<file path="config.mk">
export PLATFORM = asap7
export DESIGN_NAME = led_pattern_gen_flat
export DESIGN_NICKNAME = d
export VERILOG_FILES = /design/src/rtl/led_pattern_gen_pkg.sv /design/src/rtl/led_pattern_gen_if.sv /design/src/rtl/led_pattern_gen_tick_divider.sv /design/src/rtl/led_pattern_gen.sv /design/src/flat_wrapper.sv
export SDC_FILE = /design/constraint.sdc
export NUM_CORES = 1
export LEC_CHECK = 0
export ABC_AREA = 1
export BUFFER_PORTS_ARGS = -buffer_cell BUFx2_ASAP7_75t_R
export CORE_MARGIN = 0.5
export CORE_UTILIZATION = 65
export CORNER = BC
export DETAILED_ROUTE_END_ITERATION = 12
export PLACE_DENSITY = 0.95
export SYNTH_ARGS = -nofsm -noshare
export SYNTH_HDL_FRONTEND = slang
export SYNTH_HIERARCHICAL = 1
export SYNTH_MINIMUM_KEEP_SIZE = 0
export SYNTH_SLANG_ARGS = --single-unit
</file>
<file path="constraint.sdc">
# times in ps, capacitances in fF
create_clock -name CLK -period 240 [get_ports CLK]
set_input_delay 48 -clock CLK [delete_from_list [all_inputs] [get_ports CLK]]
set_output_delay 48 -clock CLK [all_outputs]
set_load 1 [all_outputs]
</file>
<file path="src/rtl/led_pattern_gen_pkg.sv">
// Shared mode encodings and elaboration-time helpers for the LED pattern generator.
package led_pattern_pkg;

    typedef enum logic [1:0] {
        MODE_BLINK_ALL = 2'd0,
        MODE_CHASE     = 2'd1,
        MODE_BOUNCE    = 2'd2,
        MODE_COUNT     = 2'd3
    } mode_t;

    function automatic int calc_div(input int clk_freq, input int step_hz);
        return clk_freq / step_hz;
    endfunction

    // Bits needed to hold values 0..v-1.
    function automatic int clog2(input int v);
        int r;
        r = 0;
        while ((1 << r) < v) begin
            r = r + 1;
        end
        return r;
    endfunction

endpackage

</file>
<file path="src/rtl/led_pattern_gen_if.sv">
// Control inputs and LED/tick outputs of the pattern generator; no flow control.
interface led_pattern_gen_if #(
    parameter int NUM_LEDS = 4,
    parameter int PWM_BITS = 8
);
    logic [1:0]          mode;
    logic                enable;
    logic [PWM_BITS-1:0] brightness;
    logic [NUM_LEDS-1:0] LED;
    logic                step_tick;

    modport master (output mode, enable, brightness, input LED, step_tick);
    modport slave  (input mode, enable, brightness, output LED, step_tick);
endinterface

</file>
<file path="src/rtl/led_pattern_gen_tick_divider.sv">
// Divide-by-DIV strobe: one-cycle registered tick every DIV cycles, first on cycle DIV.
// Free-running, no backpressure.
module tick_divider
    import led_pattern_pkg::*;
#(
    parameter int DIV = 10
) (
    input  logic CLK,
    input  logic RST,
    output logic tick
);
    localparam int CW = (clog2(DIV) < 1) ? 1 : clog2(DIV);
    localparam logic [CW-1:0] LAST = CW'(DIV - 1);

    generate
        if (DIV < 2) begin : g_div_chk
            $error("tick_divider: DIV must be at least 2");
        end
    endgenerate

    logic [CW-1:0] cnt_q, cnt_d;
    logic          tick_q, tick_d;

    always_comb begin
        tick_d = (cnt_q == LAST);
        cnt_d  = tick_d ? '0 : cnt_q + CW'(1);
    end

    always_ff @(posedge CLK or posedge RST) begin
        if (RST) begin
            cnt_q  <= '0;
            tick_q <= 1'b0;
        end else begin
            cnt_q  <= cnt_d;
            tick_q <= tick_d;
        end
    end

    assign tick = tick_q;

endmodule

</file>
<file path="src/rtl/led_pattern_gen.sv">
// Multi-mode LED animator with global PWM brightness; LED follows a pattern step one cycle after step_tick.
// Inputs sampled every cycle, outputs free-running; no backpressure.
module led_pattern_gen
    import led_pattern_pkg::*;
#(
    parameter int NUM_LEDS = 4,
    parameter int CLK_FREQ = 12000000,
    parameter int STEP_HZ  = 4,
    parameter int PWM_BITS = 8
) (
    input  logic             CLK,
    input  logic             RST,
    led_pattern_gen_if.slave bus
);
    localparam int DIV = calc_div(CLK_FREQ, STEP_HZ);

    typedef logic [NUM_LEDS-1:0] pat_t;

    function automatic pat_t init_pat(input mode_t m);
        case (m)
            MODE_CHASE, MODE_BOUNCE: return pat_t'(1);
            default:                 return '0;
        endcase
    endfunction

    logic                tick;
    mode_t               mode_q, mode_d, req_mode;
    pat_t                pattern_q, pattern_d;
    logic                dir_up_q, dir_up_d;
    logic [PWM_BITS-1:0] pwm_cnt_q, pwm_cnt_d;
    pat_t                led_q, led_d;
    logic                bounce_up, bounce_dir, pwm_on;
    pat_t                bounce_nxt, chase_nxt;

    tick_divider #(.DIV(DIV)) u_div (
        .CLK  (CLK),
        .RST  (RST),
        .tick (tick)
    );

    always_ff @(posedge CLK or posedge RST) begin
        if (RST) begin
            mode_q    <= MODE_BLINK_ALL;
            pattern_q <= '0;
            dir_up_q  <= 1'b1;
            pwm_cnt_q <= '0;
            led_q     <= '0;
        end else begin
            mode_q    <= mode_d;
            pattern_q <= pattern_d;
            dir_up_q  <= dir_up_d;
            pwm_cnt_q <= pwm_cnt_d;
            led_q     <= led_d;
        end
    end

    always_comb begin
        req_mode   = mode_t'(bus.mode);
        chase_nxt  = (pattern_q << 1) | (pattern_q >> (NUM_LEDS - 1));
        // Bounce turns around on the endpoint itself so the endpoint is never shown twice.
        bounce_up  = dir_up_q ? ~pattern_q[NUM_LEDS-1] : pattern_q[0];
        bounce_nxt = (NUM_LEDS == 1) ? pattern_q
                   : (bounce_up ? (pattern_q << 1) : (pattern_q >> 1));
        bounce_dir = bounce_nxt[NUM_LEDS-1] ? 1'b0 : (bounce_nxt[0] ? 1'b1 : bounce_up);

        mode_d    = mode_q;
        pattern_d = pattern_q;
        dir_up_d  = dir_up_q;
        if (tick) begin
            if (req_mode != mode_q) begin
                mode_d    = req_mode;
                pattern_d = init_pat(req_mode);
                dir_up_d  = 1'b1;
            end else if (bus.enable) begin
                case (mode_q)
                    MODE_BLINK_ALL: pattern_d = ~pattern_q;
                    MODE_CHASE:     pattern_d = chase_nxt;
                    MODE_BOUNCE: begin
                        pattern_d = bounce_nxt;
                        dir_up_d  = bounce_dir;
                    end
                    default:        pattern_d = pattern_q + pat_t'(1);
                endcase
            end
        end
    end

    always_comb begin
        pwm_cnt_d = pwm_cnt_q + PWM_BITS'(1);
        pwm_on    = (&bus.brightness) | (pwm_cnt_q < bus.brightness);
        led_d     = pattern_d & {NUM_LEDS{pwm_on}};
    end

    assign bus.LED       = led_q;
    assign bus.step_tick = tick;

endmodule

</file>
<file path="src/flat_wrapper.sv">
// flat-port wrapper written by rule: the top's interface ports become plain ports
module led_pattern_gen_flat import led_pattern_pkg::*;
#(
    parameter int NUM_LEDS = 4,
    parameter int CLK_FREQ = 12000000,
    parameter int STEP_HZ  = 4,
    parameter int PWM_BITS = 8
)
  (CLK, RST, bus_mode, bus_enable, bus_brightness, bus_LED, bus_step_tick);
  led_pattern_gen_if #(.NUM_LEDS(NUM_LEDS), .PWM_BITS(PWM_BITS)) bus_i ();
  input  logic CLK;
  input  logic RST;
  input wire logic [$bits(bus_i.mode)-1:0] bus_mode;
  input wire logic [$bits(bus_i.enable)-1:0] bus_enable;
  input wire logic [$bits(bus_i.brightness)-1:0] bus_brightness;
  output wire logic [$bits(bus_i.LED)-1:0] bus_LED;
  output wire logic [$bits(bus_i.step_tick)-1:0] bus_step_tick;
  assign bus_i.mode = bus_mode;
  assign bus_i.enable = bus_enable;
  assign bus_i.brightness = bus_brightness;
  assign bus_LED = bus_i.LED;
  assign bus_step_tick = bus_i.step_tick;
  led_pattern_gen #(.NUM_LEDS(NUM_LEDS), .CLK_FREQ(CLK_FREQ), .STEP_HZ(STEP_HZ), .PWM_BITS(PWM_BITS)) u_core (.CLK(CLK), .RST(RST), .bus(bus_i));
endmodule
</file>
==> results.yml <==
clocking:
  cts_inserted_buffers: 5
  cts.repair_timing.setup_buffer_count: 0
  clkSinkCount: 42
  clkLatencyLatePin_ps: 40
  cts_tree: "built"
  largest_buffer_count_on_any_clock_path: 2
  post_cts.resized_instances: 0
  ctsHoldBuffers: 0
  clock_tree.root_cell: "BUFx2"
  cts.clk_slew.worst_paths_ps: 27
  cts_max_level: 2
routing:
  drt_drc_violations_left: 0
  route.vias.total: 2670
  route.antenna.remaining_nets: 0
  dr.first_iter.drc_count: 32
  postRouteWirelength_um: 638
  detail_route.first_pass.iterations: 4
  viasPerCell: 6.096
  avgRoutedWirePerCell_um: 1.457
worst_setup_path:
  worst-endpoint-required_ps: 192
  timing.critical_path.from: "u_core/u_div/tick$_DFF_PP0_"
  timing.rr.start: "u_core/mode_q[1]$_DFFE_PP0P_"
  critical_path_arrival_ps: 140
  start_kind: "flip-flop"
  critical_path_endpoint_category: "output pin"
  crit_type: "reg -> out"
  timing.critical_path.fanout_max: 10
  timing.reg2reg.worst_path_depth: 6
timing:
  unrepaired_setup_endpoints_after_global_routing: "no"
  clock-skew-final_ps: 3.762
  maxSlewHeadroom: 0.5487
  shortest_clock_period_the_worst_path_allows_after_layout_ps: 187.9
  timing.fmax_mhz: 5321
  final_max_slew_viol_count: 0
  setup-tns-final_ps: 0
  hold_viol: 0
  timing.final.crit_share: 0.7830
  fin_worst_hold_slack_ps: 23.11
  measured_slew_at_the_worst_slew_check_pin_ps: 144.4
  report.final.setup_viol: 0
floorplan:
  core_area_um2: 65.61
  die-width_um: 9.193
  rows: 30
  initial_util: 0.6651
  pin_count: 18
  fp.dieH_um: 9.193
  fp.dieArea_um2: 84.51
layout:
  layout_area_growth_over_synthesis_pct: 11.19
  fin_nets: 390
  antenna_cells: 0
  num-fill-cells: 302
  final_layout_size_suffix_gt1_frac: 0.2407
logic_synthesis:
  synth.avg_cell_area_um2: 0.1372
  syn_area_um2: 43.64
  synth_top_area_share: 0.3649
  synthDominantAreaCellType: "DFFASRHQNx1"
  synth_seq_cells: 42
  synth_cell_types: 28
  most_area_consuming_cells_after_synthesis: "DFFASRHQNx1, NOR2x1, XOR2x2"
  synth-seq-area-share: 0.3649
  syn_inst: 318
  yosys_warnings: 34
pwr:
  power_density_nw_per_um2: 7543
  power.leakage_nw: 25.01
  ir_worst_vdd_uv: 3207
  fin_total_pwr_mw: 0.3660
placement:
  gp_routability_congestion: 0.5660
  placement.io_buffers: 17
  place_hpwl_um: 525.2
global_routing:
  global_route_wire_length_before_repair_mm: 1.084
  grt_max_degree: 24
  first_global_vias: 2548
  grt_use_total: 0.09836
  grt.overflow.total: 0
status:
  run_status: "finished clean"
worst_hold_path:
  worstHoldPathType: "in -> async"
flow_run:
  max_cap_violations: 0
[sequential cells by signal (all words and copies together) (netlist names)]
signal,cells
u_core/dir_up_q,1
u_core/pwm_cnt_q,8
u_core/mode_q,2
u_core/u_div/cnt_q,22
u_core/bus.LED,4
u_core/pattern_q,4
u_core/u_div/tick,1
[cells in the final DEF, fill, tap and decap left out, types with 2 or more instances in the layout]
cell / synthesis / layout
NOR2x1: 52 / 52
INVx1: 42 / 42
DFFASRHQNx1: 42 / 42
TIEHIx1: 2 / 42
NAND2x1: 32 / 32
BUFx2: 0 / 22
AOI21x1: 22 / 22
XOR2x2: 19 / 19
OAI21x1: 18 / 18
AND2x2: 14 / 14
NOR2x2: 10 / 10
NAND3x1: 10 / 10
AO21x1: 9 / 9
INVx2: 6 / 6
NAND2x2: 5 / 5
OA21x2: 5 / 5
AND4x1: 5 / 5
AND3x1: 4 / 4
XNOR2x2: 4 / 4
NOR3x1: 3 / 3
BUFx12: 0 / 2
XOR2x1: 2 / 2
[critical path: stages, from the launching register on]
cell	delay (ps)
DFFASRHQNx1	42
INVx1	34
BUFx2	24
[stage by stage]
step / std cells / area, um^2 / utilization / setup slack, ps
2_1_floorplan: 358 / 45.39 / - / 71.67
3_5_place_dp: 430 / 47.62 / 0.7258 / 62.59
3_3_place_gp: 430 / 47.62 / 0.7258 / 65.62
4_1_cts: 438 / 48.52 / 0.7396 / 51.08
5_1_grt: 438 / 48.52 / 0.7396 / 44.86
6_report: 438 / 48.52 / 0.7396 / 52.07
[routing by layer]
metal,GRT usage,wire length (um)
M7,0,0
M2,0.2110,226
M6,0,0
M4,0.02670,49
M5,0.02335,10
M3,0.2160,351
[report_power, final]
part | switching, mW | internal, mW
registers | 0.0000938 | 0.160
logic | 0.0223 | 0.0107
clock network | 0.0856 | 0.0869
[worst paths after layout]
kind                                              endpoint  slack, ps
min in group CLK              u_core/mode_q[0]$_DFFE_PP0P_         24
min reg2reg                u_core/u_div/cnt_q[0]$_DFF_PP0_         41
max in group asynchronous    u_core/pwm_cnt_q[0]$_DFF_PP0_        164
min                          u_core/pwm_cnt_q[7]$_DFF_PP0_         23
max                                          bus_step_tick         52
max reg2reg                    u_core/bus.LED[1]$_DFF_PP0_         58
[area by class of cell]
cell class	instances	area, um^2	share of cell area
timing repair buffer	18	1.327	0.02734
inverter	48	2.187	0.04507
tap	60	1.750	0.03606
clock buffer	7	0.8311	0.01713
multi-input combinational	220	24.60	0.5069
clock inverter	1	0.07290	0.001502
tie	42	1.837	0.03786
sequential	42	15.92	0.3281
[synthesized netlist by cell type]
| cell | n |
|---|---|
| OA21x2 | 5 |
| XNOR2x2 | 4 |
| NAND3x1 | 10 |
| NOR2x2 | 10 |
| NAND2x1 | 32 |
| AND2x2 | 14 |
| NAND3x2 | 1 |
| OAI21x1 | 18 |
| OR2x2 | 1 |
| OR4x1 | 1 |
| BUFx4f | 1 |
| INVx2 | 6 |
| AOI211x1 | 1 |
| NAND2x2 | 5 |
| AOI21x1 | 22 |
| XOR2x2 | 19 |
| OR3x1 | 1 |
| NOR3x1 | 3 |
| BUFx6f | 5 |
| AND4x1 | 5 |
| DFFASRHQNx1 | 42 |
| AND3x1 | 4 |
| INVx1 | 42 |
| OAI22x1 | 1 |
| XOR2x1 | 2 |
| AO21x1 | 9 |
| TIEHIx1 | 2 |
| NOR2x1 | 52 |
[cell families after synthesis]
family,count (synthesis),share of synthesized area
other cells,2,0.002005
xor+xnor,25,0.09255
compound gates,56,0.1440
simple gates,139,0.3271
flops,42,0.3649
buf+inv,54,0.06950
Note: power is estimated with default switching activity, not from simulation.
